===== src/rtl/vga_timing_gen.sv =====
// SVGA 800x600@72Hz raster generator: scan position to the renderer, blanked and
// sync-aligned RGB565 plus hsync/vsync to the pins.
module vga_timing_gen #(
  parameter int   H_ACTIVE  = 800,
  parameter int   H_FP      = 56,
  parameter int   H_SYNC    = 120,
  parameter int   H_BP      = 64,
  parameter int   V_ACTIVE  = 600,
  parameter int   V_FP      = 37,
  parameter int   V_SYNC    = 6,
  parameter int   V_BP      = 23,
  parameter logic HS_POL    = 1'b1,
  parameter logic VS_POL    = 1'b1,
  parameter int   COLOR_LAT = 1
) (
  input  logic       clk,
  input  logic       rst_n,
  input  logic [4:0] red,
  input  logic [5:0] green,
  input  logic [4:0] blue,
  output logic [9:0] row,
  output logic [9:0] column,
  output logic       frame_start,
  output logic [4:0] vga_r,
  output logic [5:0] vga_g,
  output logic [4:0] vga_b,
  output logic       hsync,
  output logic       vsync
);

  localparam int H_TOTAL = H_ACTIVE + H_FP + H_SYNC + H_BP;
  localparam int V_TOTAL = V_ACTIVE + V_FP + V_SYNC + V_BP;

  localparam logic [10:0] H_LAST   = 11'(H_TOTAL - 1);
  localparam logic [10:0] H_ACT    = 11'(H_ACTIVE);
  localparam logic [10:0] HS_START = 11'(H_ACTIVE + H_FP);
  localparam logic [10:0] HS_END   = 11'(H_ACTIVE + H_FP + H_SYNC - 1);
  localparam logic [9:0]  V_LAST   = 10'(V_TOTAL - 1);
  localparam logic [9:0]  V_ACT    = 10'(V_ACTIVE);
  localparam logic [9:0]  VS_START = 10'(V_ACTIVE + V_FP);
  localparam logic [9:0]  VS_END   = 10'(V_ACTIVE + V_FP + V_SYNC - 1);

  logic [10:0] h_cnt_q, h_cnt_d;
  logic [9:0]  v_cnt_q, v_cnt_d;
  logic [9:0]  column_q, column_d;
  logic        frame_start_q, frame_start_d;

  logic [COLOR_LAT-1:0] vis_pipe_q, vis_pipe_d;
  logic [COLOR_LAT-1:0] hs_pipe_q, hs_pipe_d;
  logic [COLOR_LAT-1:0] vs_pipe_q, vs_pipe_d;

  logic [4:0] vga_r_q, vga_r_d;
  logic [5:0] vga_g_q, vga_g_d;
  logic [4:0] vga_b_q, vga_b_d;
  logic       hsync_q, hsync_d;
  logic       vsync_q, vsync_d;

  logic vis_raw, hs_raw, vs_raw;
  logic vis_dly;

  always_comb begin
    h_cnt_d = h_cnt_q + 11'd1;
    v_cnt_d = v_cnt_q;
    if (h_cnt_q == H_LAST) begin
      h_cnt_d = '0;
      v_cnt_d = (v_cnt_q == V_LAST) ? '0 : v_cnt_q + 10'd1;
    end
    // Column and frame_start are registered from the next count so they line up
    // with row (= v_cnt_q) in the same cycle.
    column_d      = (h_cnt_d < H_ACT) ? h_cnt_d[9:0] : 10'h3FF;
    frame_start_d = (h_cnt_d == '0) && (v_cnt_d == '0);
  end

  always_comb begin
    vis_raw = (h_cnt_q < H_ACT) && (v_cnt_q < V_ACT);
    hs_raw  = (h_cnt_q >= HS_START) && (h_cnt_q <= HS_END);
    vs_raw  = (v_cnt_q >= VS_START) && (v_cnt_q <= VS_END);

    vis_pipe_d    = vis_pipe_q;
    hs_pipe_d     = hs_pipe_q;
    vs_pipe_d     = vs_pipe_q;
    vis_pipe_d[0] = vis_raw;
    hs_pipe_d[0]  = hs_raw;
    vs_pipe_d[0]  = vs_raw;
    for (int i = 1; i < COLOR_LAT; i++) begin
      vis_pipe_d[i] = vis_pipe_q[i-1];
      hs_pipe_d[i]  = hs_pipe_q[i-1];
      vs_pipe_d[i]  = vs_pipe_q[i-1];
    end
  end

  // The delayed flags line up with the renderer's colour, so colour is gated here.
  always_comb begin
    vis_dly = vis_pipe_q[COLOR_LAT-1];
    vga_r_d = vis_dly ? red   : '0;
    vga_g_d = vis_dly ? green : '0;
    vga_b_d = vis_dly ? blue  : '0;
    hsync_d = hs_pipe_q[COLOR_LAT-1] ? HS_POL : ~HS_POL;
    vsync_d = vs_pipe_q[COLOR_LAT-1] ? VS_POL : ~VS_POL;
  end

  always_ff @(posedge clk) begin
    if (!rst_n) begin
      h_cnt_q       <= '0;
      v_cnt_q       <= '0;
      column_q      <= '0;
      frame_start_q <= 1'b1;
      vis_pipe_q    <= '0;
      hs_pipe_q     <= '0;
      vs_pipe_q     <= '0;
      vga_r_q       <= '0;
      vga_g_q       <= '0;
      vga_b_q       <= '0;
      hsync_q       <= ~HS_POL;
      vsync_q       <= ~VS_POL;
    end else begin
      h_cnt_q       <= h_cnt_d;
      v_cnt_q       <= v_cnt_d;
      column_q      <= column_d;
      frame_start_q <= frame_start_d;
      vis_pipe_q    <= vis_pipe_d;
      hs_pipe_q     <= hs_pipe_d;
      vs_pipe_q     <= vs_pipe_d;
      vga_r_q       <= vga_r_d;
      vga_g_q       <= vga_g_d;
      vga_b_q       <= vga_b_d;
      hsync_q       <= hsync_d;
      vsync_q       <= vsync_d;
    end
  end

  assign row         = v_cnt_q;
  assign column      = column_q;
  assign frame_start = frame_start_q;
  assign vga_r       = vga_r_q;
  assign vga_g       = vga_g_q;
  assign vga_b       = vga_b_q;
  assign hsync       = hsync_q;
  assign vsync       = vsync_q;

endmodule


===== config.mk =====
export PLATFORM = ihp-sg13g2
export DESIGN_NAME = vga_timing_gen
export DESIGN_NICKNAME = d
export VERILOG_FILES = /design/src/rtl/vga_timing_gen.sv
export SDC_FILE = /design/constraint.sdc
export NUM_CORES = 1
export LEC_CHECK = 0
export BUFFER_PORTS_ARGS = -buffer_cell sg13g2_buf_2
export CAP_MARGIN = 25
export CORE_AREA = 18 18 86 155
export CTS_CLUSTER_SIZE = 8
export DETAILED_ROUTE_END_ITERATION = 12
export DIE_AREA = 0 0 104 173
export GPL_TIMING_DRIVEN = 0
export PLACE_DENSITY = 0.75
export SLEW_MARGIN = 20
export SYNTH_ARGS = -nofsm -noshare
export SYNTH_HDL_FRONTEND = slang
export SYNTH_SLANG_ARGS = --single-unit
export TNS_END_PERCENT = 1

===== constraint.sdc =====
create_clock -name clk -period 1.4 [get_ports clk]
set_clock_uncertainty 0.1 [all_clocks]
set_input_delay 0.07 -clock clk [delete_from_list [all_inputs] [get_ports clk]]
set_output_delay 0.07 -clock clk [all_outputs]
set_load 0.01 [all_outputs]

# After elaboration in Yosys (flattened, before gate mapping)

Index checks and enable logic that the tools add are counted.

Output and inout bits: 39
Logic and storage cells: 36
Register bits: 53
Input port bits: 18

Equality and inequality tests: 2
Multiplexer cells: 6
Reduce and logical (&&, ||, !) cells: 7
Magnitude comparators: 7
Add/subtract/negate cells: 2

Operators with widths:

| cell                                                                           | number |
|---|---|
| 10-bit 2-to-1 mux                                                              | 3 |
| 11-bit by 10-bit less-than comparator with 1-bit output, second input constant | 2 |
| 11-bit by 1-bit adder with 11-bit output, second input constant                | 1 |
| 11-bit equality test, second input constant                                    | 1 |
| 11-bit by 10-bit >= comparator with 1-bit output, second input constant        | 1 |
| 11-bit by 10-bit <= comparator with 1-bit output, second input constant        | 1 |
| 11-bit zero test                                                               | 1 |
| 11-bit 2-to-1 mux                                                              | 1 |
| 10-bit by 1-bit adder with 10-bit output, second input constant                | 1 |
| 10-bit equality test, second input constant                                    | 1 |
| 10-bit >= comparator, second input constant                                    | 1 |
| 10-bit <= comparator, second input constant                                    | 1 |
| 10-bit zero test                                                               | 1 |
| 10-bit less-than comparator, second input constant                             | 1 |
| 1-bit logical AND                                                              | 4 |
| 1-bit 2-to-1 mux                                                               | 2 |
| 2-bit AND reduction                                                            | 1 |

# Depth between registers and ports, before layout

Gate-level depths: netlist of run 1.

Depth after elaboration: 5
Mapped depth: 7
Depth with buffers taken out: 6

# Worst setup path after synthesis of run 1

OpenSTA, ideal clock, no wires.

Path kind: reg2reg
From: register h_cnt_q[6]
To: register frame_start_q, in the netlist frame_start
Clock period less this slack: 1.437 ns
Cell stages (with the launch flop): 8
Buffers on the path: 1
Arrival time: 1.199 ns
Setup time: 0.138 ns
Setup slack: -0.037 ns
Data required time: 1.162 ns
Path through: dfrbpq_1 nor4_2 and4_1 buf_8 nand4_1 mux2_1 a21oi_2 a221oi_1

Cells in the longest elaborated chain, start to end: 4
Elaborated cells between the ends (all ways): 7
Those cells by class: 1 x add/sub; 1 x eq/ne; 2 x mux; 3 x reduce/logical

RTL lines:

| what                                                                             | line   | text |
|---|---|---|
| start, declared                                                                  | 43     | `logic [10:0] h_cnt_q, h_cnt_d;` |
| start signal, assigned                                                           | 117    | `h_cnt_q <= h_cnt_d;` |
| 11-bit by 1-bit adder with 11-bit output or 11-bit equality test (tied branches) | 62, 64 |  |
| 11-bit 2-to-1 mux or 10-bit 2-to-1 mux (tied branches)                           | 64     | `if (h_cnt_q == H_LAST) begin` |
| 11-bit zero test or 10-bit zero test (tied branches)                             | 71     | `frame_start_d = (h_cnt_d == '0) && (v_cnt_d == '0);` |
| 1-bit logical AND (*)                                                            | 71     |  |
| end signal, assigned                                                             | 120    | `frame_start_q <= frame_start_d;` |
| end, declared                                                                    | 46     | `logic frame_start_q, frame_start_d;` |

Every way passes the cells marked *; elsewhere a longest branch is shown, timed or not.
A chain may end at the register's enable or synchronous reset.

# Worst setup path after layout of run 1

From: register v_cnt_q[4], in the netlist row[4]
To: register frame_start_q, in the netlist frame_start

Cells in the longest elaborated chain, start to end: 5
Elaborated cells between the ends (all ways): 6
Those cells by class: 1 x add/sub; 1 x eq/ne; 2 x mux; 2 x reduce/logical

RTL lines:

| what                                                                             | line | text |
|---|---|---|
| start, declared                                                                  | 44   | `logic [9:0] v_cnt_q, v_cnt_d;` |
| start signal, assigned                                                           | 118  | `v_cnt_q <= v_cnt_d;` |
| 10-bit by 1-bit adder with 10-bit output or 10-bit equality test (tied branches) | 66   | `v_cnt_d = (v_cnt_q == V_LAST) ? '0 : v_cnt_q + 10'd1;` |
| 10-bit 2-to-1 mux                                                                | 66   |  |
| 10-bit 2-to-1 mux (*)                                                            | 64   |  |
| 10-bit zero test (*)                                                             | 71   |  |
| 1-bit logical AND (*)                                                            | 71   |  |

Marks and branches as above.

==> results.md, run 1 <==
- In this run the remaining antenna-violating nets after routing total 0.
- After detailed routing, the average wire length per cell comes to 20.68 um.
- The wire-length estimate of the detail-placed layout is about 5700 um.
- The count of warnings emitted by yosys is 1.
- For this design, the sink count on the clock tree is 53.
- The most common cell in the synthesized netlist is sg13g2_dfrbpq_1.
- The worst setup path is launched from a register.
- Of the total synthesized cell area, the portion taken by XOR and XNOR cells is 0.06529.
- Setup repair after global routing could not meet its margin everywhere.
- The clock tree from TritonCTS is built.
- The number of endpoints with negative hold slack in the final report is 0.
- After synthesis, the cell types taking the most area are sg13g2_dfrbpq_1, sg13g2_and2_1, sg13g2_nor2_1.
- The total die area is 17990 um^2.
- The fraction of layout instances using a drive strength above 1 is 0.2467.
- The total global-route track usage is 0.06354.
- Once routing completed, OpenROAD measured the worst setup slack at -0.04796 ns.
- The maximum clock path buffer count is 2.
- The worst setup path is captured at a register.
- The arrival time reported for the critical path endpoint is 1.44 ns.
- The highest ir drop seen on vdd is 0.003933 V.
- The flow ran to the end, but the final reports show violations.
- The fraction of the mapped netlist area in compound gates is 0.04680.
- The tree is rooted in a sg13g2_buf_4.
- The number of antenna violations at the first check in global routing came to 0.
- At the pin with the least slew margin, the transition time is 0.2609 ns.
- The wire length of the first global-routing pass is 12380 um.
- Detailed routing inserted a total of around 1900 vias.
- Synthesis handed over a netlist of 220 instances.
- After detailed routing, the wire length on Metal2 is roughly 4800 um.
- The share of the synthesized area in the top cell type is 0.6147.
- The shortest clock period the worst path allows after layout is 1.448 ns.
- The synthesized design spends more area on one cell type than any other, namely sg13g2_dfrbpq_1.
- The final cell count without fillers is 377.
- Entering global routing, the biggest net connects 9 pins.
- After detailed routing, the Metal4 layer carries roughly 110 um of wire.
- After synthesis, the largest family of logic cells by area is simple AND/OR/NAND/NOR gates.
- The worst-skew pair later-pin latency is between 0.2 and 0.25 ns.
- Synthesis inferred between 50 and 60 register bits.
- Of the total synthesized cell area, the portion taken by AND, OR, NAND and NOR gates is 0.2406.
- For this run, the register share of the synthesized area comes to 0.6147.
- After detailed placement, the design holds a cell count of 336.
- The last weighted congestion value of the routability-driven placer is 0.4724.
- The number of global-route vias before repair is 1957.
- For this design the static power due to leakage is 245.8 nW.
- The chip width is roughly 100 um.
- The I/O pin count is 57.
- After clock tree synthesis, the clock-pin slew on the worst setup and hold paths is 0.05 ns.
- The H-tree depth reported by CTS is 3.
- The checks that failed: setup timing.
- The fraction of synthesized area in multiplexers is 0.004296.
- The most instantiated flip-flop cell in the synthesis netlist is sg13g2_dfrbpq_1.
- Relative to the synthesized area, the layout overhead comes to 36.13%.
- The worst slack at placement is -0.2104 ns.
- The sequential cells in the finished layout cover a total of ~2600 um^2.
- The max-fanout violation count is 0.
- The setup check on the worst reg-to-reg path leaves a slack of -0.05 ns.
- Dividing the detail-routed via count by the number of cells gives 4.952.
- Setup violations remaining at the end of the flow were counted as 3.
- The critical-path maximum fanout is 6.
- 0 antenna diodes ended up in the layout.
- The mapped netlist covers approximately 4200 um^2.
- The tool flagged a number of max-cap violations equal to 0.
- STA puts the critical path data required time at about 1.4 ns.
- By count the netlist is led by sg13g2_dfrbpq_1, sg13g2_nor2_1, sg13g2_and2_1.
- The number of clock buffers added by TritonCTS is 9.
- The iteration count of the initial detailed-routing pass is 4.
- The standard cell core area is just over 9000 um^2.
- Summing all multi-input logic gate instances after layout gives between 1500 and 2000 um^2.
- The max-slew violation count came to 0.
- The violation count after the first detailed-route iteration is 84.
- The number of different library cells used by synthesis comes to 32.
- The critical setup path kind is reg -> reg.
- The standard-cell row count is 36.
- For this run, the top clock speed supported by timing is 690.6 MHz.
- The flow inserted 0 tap cells.
- After filler insertion, the fill cell instance count of the layout stands at 488.
- In this run the vertical extent of the chip is 173 um.
- Power spread over the standard cell area amounts to ~480 nW/um^2.
- After detailed routing, the number of remaining DRC violations is 0.
- For this configuration, the core starts out at a cell density of 0.4586.
- Averaged over all synthesized cells, the footprint is 19.20 um^2.
- The worst hold path belongs to the class reg -> reg.
- The total overflow left after global routing is 0.
- Dividing the final minimum period by the clock period gives 1.034.
- The relative slew slack is 0.8960.
- The Metal3 wirelength from detailed routing is 2858 um.
- Buffers placed on the I/O ports in this run total 56.
- Wires add up to 7795 um.
- The net count of the finished layout is 394.
## logic make-up after synthesis
| kind of cell | after synthesis |
|---|---|
| simple gates | 113 |
| buf+inv | 14 |
| other cells | 1 |
| compound gates | 19 |
| flops | 53 |
| xor+xnor | 19 |
| mux | 1 |
## power by group
part	internal, W	switching, W
Combinational	0.0000664	0.0000601
Clock	0.000243	0.000297
Sequential	0.00208	0.00000834
## worst max-delay path, cell delays in order, from the launching register on
cell	delay, ns
sg13g2_dfrbpq_1	0.25
sg13g2_and2_1	0.17
sg13g2_nand4_1	0.24
sg13g2_nor4_2	0.23
sg13g2_xnor2_1	0.16
sg13g2_a21oi_2	0.08
sg13g2_a221oi_1	0.09
## path summary, 6_finish.rpt
path,from,to,cells after the start
worst max-delay path,row[4],frame_start,6
worst min-delay path,hs_pipe_q,hsync,1
worst max register to register,row[4],frame_start,6
worst min register to register,hs_pipe_q,hsync,1
## what timing repair did
action,4_1_cts,5_1_grt
setup buffers,11,1
hold buffers,17,0
setup endpoints to repair,17,16
pin swaps,5,4
gates resized for setup,12,5
endpoints found under the hold margin,19,0
## cell type report
type,instances,share of cell area
buffer,8,0.01388
clock buffer,9,0.02272
clock inverter,3,0.002840
inverter,6,0.005680
multi-input combinational,152,0.2707
sequential,53,0.4531
tie,53,0.06690
timing repair buffer,93,0.1641
## per-stage QoR
| step | hold slack (ns) | util | total power, W | setup TNS [ns] | area (um^2) |
|---|---|---|---|---|---|
| 5_1_grt | 0.1893 | 0.6243 | 0.002845 | -1.221 | 5750 |
| 4_1_cts | 0.1655 | 0.6212 | 0.002777 | -0.1058 | 5721 |
| 3_3_place_gp | 0.1207 | 0.5548 | 0.002203 | -1.123 | 5109 |
| 6_report | 0.1638 | 0.6243 | 0.002754 | -0.1324 | 5750 |
| 3_5_place_dp | 0.1206 | 0.5611 | 0.002209 | -1.994 | 5167 |
| 2_1_floorplan | 0.05654 | - | 0.002160 | 0 | 4601 |
## registers in the layout, summed over array words and instances (netlist names)
signal and count:
vs_pipe_q 1, vis_dly 1, vga_b 5, row 10
hs_pipe_q 1, vga_r 5, vsync 1, hsync 1
column 10, vga_g 6, h_cnt_q 11, frame_start 1
## layer usage
layer   up-vias  track usage  part of all wire
Metal1     1038            -                 -
Metal2      811       0.1826              0.62
Metal3       18      0.08327              0.37
Metal4        0            0             0.014
Metal5        -            0                 0
## cell usage in the layout, fill, tap and decap left out, types with 2 or more instances in the layout
cell	Yosys	final
sg13g2_a21oi_1	4	3
sg13g2_a21oi_2	1	2
sg13g2_a221oi_1	2	2
sg13g2_a22oi_1	3	3
sg13g2_and2_1	25	25
sg13g2_and4_1	3	3
sg13g2_buf_1	4	17
sg13g2_buf_2	3	66
sg13g2_buf_4	0	9
sg13g2_dfrbpq_1	53	48
sg13g2_dfrbpq_2	0	5
sg13g2_dlygate4sd3_1	0	17
sg13g2_inv_1	6	9
sg13g2_nand2_1	15	15
sg13g2_nand2b_1	6	6
sg13g2_nand3_1	5	5
sg13g2_nand4_1	6	6
sg13g2_nor2_1	28	26
sg13g2_nor2_2	0	2
sg13g2_nor2b_1	2	2
sg13g2_nor3_1	9	7
sg13g2_nor3_2	0	2
sg13g2_nor4_2	1	3
sg13g2_o21ai_1	8	8
sg13g2_or2_1	3	3
sg13g2_or3_1	3	3
sg13g2_tiehi	1	53
sg13g2_xnor2_1	10	10
sg13g2_xor2_1	9	9
Power figures use the tool's default switching activity.
==> inputs of run 2 (changes only) <==
--- a/config.mk
+++ b/config.mk
@@ -7,12 +7,13 @@
 export LEC_CHECK = 0
 export BUFFER_PORTS_ARGS = -buffer_cell sg13g2_buf_2
 export CAP_MARGIN = 25
-export CORE_AREA = 18 18 86 155
+export CORE_AREA = 18 18 84 152
+export CTS_BUF_LIST = sg13g2_buf_4 sg13g2_buf_8
 export CTS_CLUSTER_SIZE = 8
 export DETAILED_ROUTE_END_ITERATION = 12
-export DIE_AREA = 0 0 104 173
+export DIE_AREA = 0 0 102 170
 export GPL_TIMING_DRIVEN = 0
-export PLACE_DENSITY = 0.75
+export PLACE_DENSITY = 0.78
 export SLEW_MARGIN = 20
 export SYNTH_ARGS = -nofsm -noshare
 export SYNTH_HDL_FRONTEND = slang
==> run 2 against run 1 <==
Compared with the run above: the flow still finishes with violations (setup timing); sequential power about the same; core utilization is 4.1 points higher; total power rose by 0.30%; final cell count increased by 0.80%; cell area is 0.69% higher.
==> results.md, run 2 (same netlist as run 1, synthesis figures left out) <==
- The run finished, with violations left.
- The final reports fail on setup timing.
- The iteration count of the initial detailed-routing pass came to 4 (unchanged).
- The number of endpoints with negative hold slack in the final report is 0 (unchanged).
- The slew at the pin closest to its max-slew limit is 0.1888 ns (-0.07202 ns).
- The worst slack at placement was -0.2233 ns (-0.01293 ns).
- The standard cell core area is 8700 um^2 (-5.5%).
- The violation count after the first detailed-route iteration is 110 (+31%).
- The inserted tap cell count is 0 (unchanged).
- The root buffer cell is sg13g2_buf_4.
- The relative slew slack is 0.9247 (+0.02872).
- From synthesis to final layout, the design area changed by 37.07%.
- The worst setup path is captured at a register.
- The clock-pin slew on the worst setup and hold paths is 0.05 ns (about the same).
- The number of antenna violations at the first check in global routing is 0 (unchanged).
- Leaving out fill and tap cells, the most frequent cells in the layout are sg13g2_buf_2, sg13g2_tiehi, sg13g2_dfrbpq_1, sg13g2_nor2_1, sg13g2_and2_1.
- The final net count was 397 (+0.76%).
- The final worst setup slack is -0.03090 ns (+0.01706 ns).
- The chip width is 102 um (-1.9%).
- The fraction of layout instances using a drive strength above 1 is 0.2553 (+0.008579).
- The flip-flop count of the largest register, all copies and words added came to 11 (unchanged).
- The diode insertion count for antenna repair is 0 (unchanged).
- The arrival time reported for the critical path endpoint is 1.43 ns (about the same).
- The total global-route track usage is 0.06770 (+0.004151).
- The post-route worst hold slack is 0.1678 ns (+0.004030 ns).
- The remaining number of nets flagged by the antenna check after routing came to 0 (unchanged).
- The remaining global-route overflow is 0 (unchanged).
- STA classifies the critical path startpoint as a register.
- The number of filler instances in the final layout is 424 (-13%).
- The most common library cell in the layout ignoring fill and taps is sg13g2_buf_2.
- The cell leakage power is 218.4 nW (-11%).
- The maximum clock path buffer count is 2 (unchanged).
- The data required time at the worst endpoint is 1.40 ns (about the same).
- The I/O pin count is 57 (unchanged).
- The max-fanout violation count is 0 (unchanged).
- The detailed-route wire length per cell was 21.09 um (+2.0%).
- The min-delay analysis places its worst path in the category reg -> reg.
- TritonCTS built the clock tree.
- The standard-cell row count is 35 (-2.8%).
- The worst-skew pair later-pin latency is 0.24 ns (about the same).
- The max-capacitance violation count is 0 (unchanged).
- The vias after detailed routing was 1914 (+2.5%).
- The last weighted congestion value of the routability-driven placer was 0.5034 (+6.6%).
- The die outline height came to 170 um (-1.7%).
- The via-per-instance ratio is 5.037 (+1.7%).
- The final worst-path cycle share was 1.022 (-0.01219).
- The maximum operating frequency is 698.9 MHz (+1.2%).
- The clock buffer count from CTS is 9 (unchanged).
- The highest ir drop seen on vdd is 0.004426 V (+13%).
- The pin count of the biggest net entering global routing is 9 (unchanged).
- The critical setup path kind is reg -> reg.
- The number of endpoints failing setup at the final stage is 1 (-2).
- The power density over the cells is 477.1 nW/um^2 (-0.40%).
- The shortest clock period the worst path allows after layout is 1.431 ns (-0.01706 ns).
- The number of buffers added on ports came to 56 (unchanged).
- The critical-path maximum fanout is 6 (unchanged).
- The total detailed-routing wirelength came to 8014 um (+2.8%).
- The H-tree depth reported by CTS was 3 (unchanged).
- The final routed DRC violation total came to 0 (unchanged).
- The initial core utilization is 0.4855 (+0.02688).
- The register with the most flip-flops in the final layout is h_cnt_q.
- The number of global-route vias before repair is 1906 (-2.6%).
- The max-slew violation count is 0 (unchanged).
- The CTS sink count was 53 (unchanged).
- The HPWL reported at the end of detailed placement is 5605 um (-1.1%).
- Setup repair after global routing could not meet its margin everywhere.
- The total die area came to 17340 um^2 (-3.6%).
- The wire length of the first global-routing pass is 12560 um (+1.5%).
-- run 2: critical path, cell delays in order, from the launching register on --
cell and delay [ns]:
sg13g2_dfrbpq_1 0.23, sg13g2_nor2_1 0.15, sg13g2_and4_1 0.20, sg13g2_buf_8 0.09, sg13g2_and4_1 0.14, sg13g2_nor3_1 0.04
sg13g2_or4_1 0.20, sg13g2_a221oi_1 0.13
-- run 2: final timing paths --
check | startpoint | to | slack [ns] | cells past startpoint
max reg2reg | h_cnt_q[4] | frame_start | -0.03 | 7
max | h_cnt_q[4] | frame_start | -0.03 | 7
min reg2reg | hs_pipe_q | hsync | 0.17 | 1
min | hs_pipe_q | hsync | 0.17 | 1
-- run 2: cell type report --
type	count	area, um^2	area share
Sequential cell	53	2611	0.4510
Multi-Input combinational cell	152	1571	0.2714
Timing Repair Buffer	96	963.4	0.1664
Tie cell	53	384.7	0.06644
Clock buffer	9	130.6	0.02256
Buffer	8	79.83	0.01379
Inverter	6	32.66	0.005641
Clock inverter	3	16.33	0.002820
-- run 2: per-layer routing --
| metal | up-vias | track usage | wire (um) |
|---|---|---|---|
| Metal5 | - | 0 | 0 |
| Metal4 | 0 | 0.001432 | 316 |
| Metal3 | 45 | 0.08498 | 2805 |
| Metal2 | 824 | 0.2022 | 4891 |
| Metal1 | 1045 | - | - |
-- run 2: power breakdown --
group	internal, W	switching, W
clock	0.000243	0.000302
sequential	0.00208	0.00000810
combinational	0.0000670	0.0000616
total	0.00239	0.000372
-- run 2: repair_timing --
action                                  4_1_cts  5_1_grt
endpoints found under the hold margin        19        0
resized for setup                            14        6
endpoints found under the setup margin       15       15
pin swaps                                     9        6
setup buffers                                12        3
hold buffers                                 17        0
-- run 2: through the flow --
step | util | instance area (um^2) | setup TNS [ns] | total power (W) | cells
2_1_floorplan | - | 4601 | 0 | 0.002160 | 272
3_3_place_gp | 0.5873 | 5109 | -1.117 | 0.002202 | 328
3_5_place_dp | 0.5940 | 5167 | -1.977 | 0.002209 | 336
4_1_cts | 0.6588 | 5732 | -0.02817 | 0.002777 | 377
5_1_grt | 0.6655 | 5790 | -0.6995 | 0.002849 | 380
6_report | 0.6655 | 5790 | -0.03090 | 0.002762 | 380
==> inputs of run 3 (changes only) <==
--- a/config.mk
+++ b/config.mk
@@ -5,13 +5,14 @@
 export SDC_FILE = /design/constraint.sdc
 export NUM_CORES = 1
 export LEC_CHECK = 0
+export ABC_AREA = 1
 export BUFFER_PORTS_ARGS = -buffer_cell sg13g2_buf_2
 export CAP_MARGIN = 25
-export CORE_AREA = 18 18 84 152
+export CORE_AREA = 18 18 85 153
 export CTS_BUF_LIST = sg13g2_buf_4 sg13g2_buf_8
 export CTS_CLUSTER_SIZE = 8
 export DETAILED_ROUTE_END_ITERATION = 12
-export DIE_AREA = 0 0 102 170
+export DIE_AREA = 0 0 103 171
 export GPL_TIMING_DRIVEN = 0
 export PLACE_DENSITY = 0.78
 export SLEW_MARGIN = 20
==> run 3 against run 2 <==
Compared with the run above: the flow still finishes with violations (setup timing); critical path depth up 4; sequential cell count did not move; maximum frequency is 4.7% lower; synthesized cell count increased by 12%.
==> results.md, run 3 <==
- More flip-flops sit in one register than any other, and that register is h_cnt_q.
- The maximum operating frequency was 666.0 MHz (-4.7%).
- By area the synthesized netlist is led by sg13g2_dfrbpq_1, sg13g2_nand2_1, sg13g2_nor2_1.
- The arrival time reported for the critical path endpoint is 1.52 ns (+0.09 ns).
- The final worst setup slack came to -0.1016 ns (-0.07065 ns).
- The internal power component was 0.002397 W (+0.29%).
- The critical-path maximum fanout was 4 (-2).
- The iteration count of the initial detailed-routing pass is 4 (unchanged).
- The clock tree from TritonCTS is built.
- The die outline height is 171 um (+0.59%).
- The data required time at the worst endpoint came to 1.42 ns (+0.02 ns).
- The net switching power figure was 0.0003794 W (+2.0%).
- The detailed-route wire length per cell was 21.02 um (-0.32%).
- The overall power was 0.002777 W (+0.53%).
- The pin count of the biggest net entering global routing is 9 (unchanged).
- The highest ir drop seen on vdd is 0.003560 V (-20%).
- The H-tree depth reported by CTS is 3 (unchanged).
- The final net count is 442 (+11%).
- The proportion of power drawn by combinational gates is 0.050 (+0.003).
- The fraction of power consumed by the clock network was 0.200 (+0.003).
- The most instantiated flip-flop cell in the synthesis netlist is sg13g2_dfrbpq_1.
- The shortest clock period the worst path allows after layout is 1.502 ns (+0.07065 ns).
- The critical path endpoint category is a register.
- The remaining global-route overflow is 0 (unchanged).
- The root buffer cell is sg13g2_buf_4.
- The total placed cells including tap cells came to 359 (+6.8%).
- The synthesized area is 4277 um^2 (+1.2%).
- The type of origin of the critical path is a register.
- The startpoint identified for the worst register-to-register timing path is h_cnt_q[8].
- The final worst-path cycle share is 1.073 (+0.05047).
- In the layout the commonest cells are sg13g2_buf_2, sg13g2_tiehi, sg13g2_dfrbpq_1, sg13g2_buf_1, sg13g2_nand2_1.
- The worst slack at placement is -0.3332 ns (-0.1099 ns).
- The checks that failed: setup timing.
- The CTS sink count came to 53 (unchanged).
- The final cell count without fillers is 425 (+12%).
- The chip width is 103 um (+0.98%).
- The relative area change from synthesis to final layout is 42.13%.
- The slew at the pin closest to its max-slew limit is 0.2049 ns (+0.01609 ns).
- The flip-flop count of the largest register, all copies and words added is 11 (unchanged).
- The count of distinct cell types in the synthesized netlist is 25 (-22%).
- The worst-skew pair later-pin latency came to 0.24 ns (about the same).
- The total detailed-routing wirelength is 8934 um (+11%).
- The diode insertion count for antenna repair came to 0 (unchanged).
- The final routed DRC violation total is 0 (unchanged).
- The synthesized instance count is 247 (+12%).
- The leading cell type by number of instances after synthesis is sg13g2_dfrbpq_1.
- The summed negative setup slack over all endpoints was -0.7623 ns (-0.7314 ns).
- The power density over the cells is 456.8 nW/um^2 (-4.2%).
- The mean area per synthesized cell is 17.31 um^2 (-9.8%).
- The max-slew violation count is 0 (unchanged).
- The share of the synthesized area in the top cell type is 0.6071 (-0.007580).
- The violation count after the first detailed-route iteration came to 179 (+63%).
- In this run the most critical hold path is launched from vs_pipe_q.
- The number of endpoints failing setup at the final stage was 9 (+8).
- The number of cells traversed by the worst hold path is 2 (+1).
- The HPWL reported at the end of detailed placement is 6023 um (+7.5%).
- In this run the worst hold path is classified as reg -> reg.
- The clock-pin slew on the worst setup and hold paths is 0.05 ns (about the same).
- The number of antenna violations at the first check in global routing is 0 (unchanged).
- The vias after detailed routing was 2145 (+12%).
- The number of buffers added on ports came to 56 (unchanged).
- The critical setup path kind is reg -> reg.
- The area occupied by multi-input gates is 1595 um^2 (+1.5%).
- The standard-cell row count is 35 (unchanged).
- The sequential cell area is 2604 um^2 (-0.28%).
- The switching share of total power came to 0.1366 (+0.002039).
- After synthesis, the most frequently instantiated cells are sg13g2_dfrbpq_1, sg13g2_nand2_1, sg13g2_nor2_1.
- The sequential share of power is 0.750 (-0.006).
- The placement-stage cell area came to 5191 um^2 (+0.46%).
- The max-fanout violation count is 0 (unchanged).
- The portion of the post-synthesis area used by sequential elements is 0.6071 (-0.007580).
- The count of warnings emitted by yosys is 1 (unchanged).
- The I/O pin count was 57 (unchanged).
- The leading area contributor after synthesis is sg13g2_dfrbpq_1.
- The maximum clock path buffer count is 2 (unchanged).
- The via-per-instance ratio was 5.047 (+0.20%).
- The remaining number of nets flagged by the antenna check after routing is 0 (unchanged).
- The clock buffer count from CTS is 9 (unchanged).
- The total global-route track usage is 0.07341 (+0.005710).
- The terminus of the critical flop-to-flop path is frame_start.
- The relative slew slack is 0.9183 (-0.006418).
- The number of endpoints with negative hold slack in the final report is 0 (unchanged).
- Setup repair after global routing could not meet its margin everywhere.
- The number of filler instances in the final layout is 422 (-0.47%).
- The inserted tap cell count is 0 (unchanged).
- The cell leakage power was 210.7 nW (-3.5%).
- The wire length of the first global-routing pass is 13360 um (+6.3%).
- The run finished, with violations left.
- The last weighted congestion value of the routability-driven placer is 0.4819 (-4.3%).
- The total die area came to 17610 um^2 (+1.6%).
- The initial core utilization is 0.4845 (-0.001025).
- The register bit count reported by yosys is 53 (unchanged).
- The fraction of layout instances using a drive strength above 1 was 0.2753 (+0.02003).
- The depth of the most critical reg-to-reg path is 11 (+4).
- The max-capacitance violation count is 0 (unchanged).
- The library cell used most frequently in the layout, excluding fill and tap cells, is sg13g2_buf_2.
- The area of all placed cells without fillers was 6078 um^2 (+5.0%).
- The reg-to-reg setup timing slack is -0.10 ns (-0.07 ns).
- The worst-case hold path end point is vsync.
- The standard cell core area is 8827 um^2 (+1.5%).
- The number of global-route vias before repair is 1963 (+3.0%).
==> run 3: cell count changes after synthesis, moves of 6 or more <==
| cell | before | now |
|---|---|---|
| sg13g2_nand3_1 | 5 | 12 |
| sg13g2_xnor2_1 | 10 | 4 |
| sg13g2_a21oi_1 | 4 | 15 |
| sg13g2_nor2b_1 | 2 | 18 |
| sg13g2_inv_1 | 6 | 25 |
| sg13g2_and2_1 | 25 | 5 |
| sg13g2_nand2_1 | 15 | 34 |
| sg13g2_nand2b_2 | 0 | 8 |
| sg13g2_xor2_1 | 9 | 1 |
==> run 3: cells by family (layout without fill, tap and decap cells) <==
logic type / after synthesis / in the layout / share of synthesized area
buffers and inverters: 29 / 155 / 0.03903
and+or+nand+nor: 140 / 140 / 0.2936
DFF: 53 / 53 / 0.6071
AOI/OAI and AO/OA: 19 / 19 / 0.04158
xor gates and xnor gates: 5 / 5 / 0.01697
other: 1 / 53 / 0.001697
==> run 3: critical path, stage by stage, from the launching register on <==
cell	delay (ns)
sg13g2_dfrbpq_1	0.21
sg13g2_nor2_1	0.11
sg13g2_nand2_1	0.09
sg13g2_nor2_2	0.12
sg13g2_nand3_1	0.16
sg13g2_nor2_2	0.14
sg13g2_nand2_2	0.07
sg13g2_nand3_1	0.08
sg13g2_nand3_1	0.11
sg13g2_nor3_2	0.09
sg13g2_nand2_2	0.07
sg13g2_nand2_2	0.03
==> run 3: worst max path at each step <==
stage	to	cells after the start	slack (ns)	startpoint
4_1_cts	column[6]	11	-0.1	h_cnt_q[2]
3_5_place_dp	frame_start	10	-0.33	h_cnt_q[1]
6_report	frame_start	11	-0.10	h_cnt_q[8]
5_1_grt	frame_start	12	-0.22	h_cnt_q[8]
2_1_floorplan	frame_start	9	0.002	h_cnt_q[0]
3_3_place_gp	frame_start	10	-0.31	h_cnt_q[0]
==> run 3: power groups by stage <==
stage | registers (W) | clock network (W) | logic, W
2_1_floorplan | 0.00211 | 0 | 0.0000422
3_3_place_gp | 0.00211 | 0 | 0.0000889
3_5_place_dp | 0.00211 | 0 | 0.0000933
4_1_cts | 0.00208 | 0.000578 | 0.000135
5_1_grt | 0.00208 | 0.000627 | 0.000154
6_report | 0.00208 | 0.000556 | 0.000139
==> run 3: metal layers <==
metal   GRT usage  routed length [um]  up-vias  share of wire
Metal2     0.2279                5045      913           0.56
Metal4          0                 851        0          0.095
Metal1          -                   -     1131              -
Metal3    0.08658                3037      101           0.34
Metal5          0                   0        -              0
==> run 3: metrics by stage <==
step,util,hold slack [ns]
global placement,0.5848,0.1239
global route,0.6886,0.1821
floorplan,-,0.06013
detailed placement,0.5881,0.1246
CTS,0.6752,0.1572
finish,0.6886,0.1555
==> run 3: final cells by class <==
type / instances / area share
timing repair buffer: 115 / 0.1955
tie: 53 / 0.06328
multi-input combinational: 164 / 0.2624
clock buffer: 9 / 0.02149
buffer: 3 / 0.003582
clock inverter: 3 / 0.002687
sequential: 53 / 0.4284
inverter: 25 / 0.02269
==> run 3: what timing repair did <==
item | 4_1_cts | 5_1_grt
pin swaps | 11 | 18
hold endpoints to repair | 20 | 0
setup buffers | 23 | 9
hold buffers | 23 | 0
endpoints found under the setup margin | 20 | 17
gates resized for setup | 12 | 15
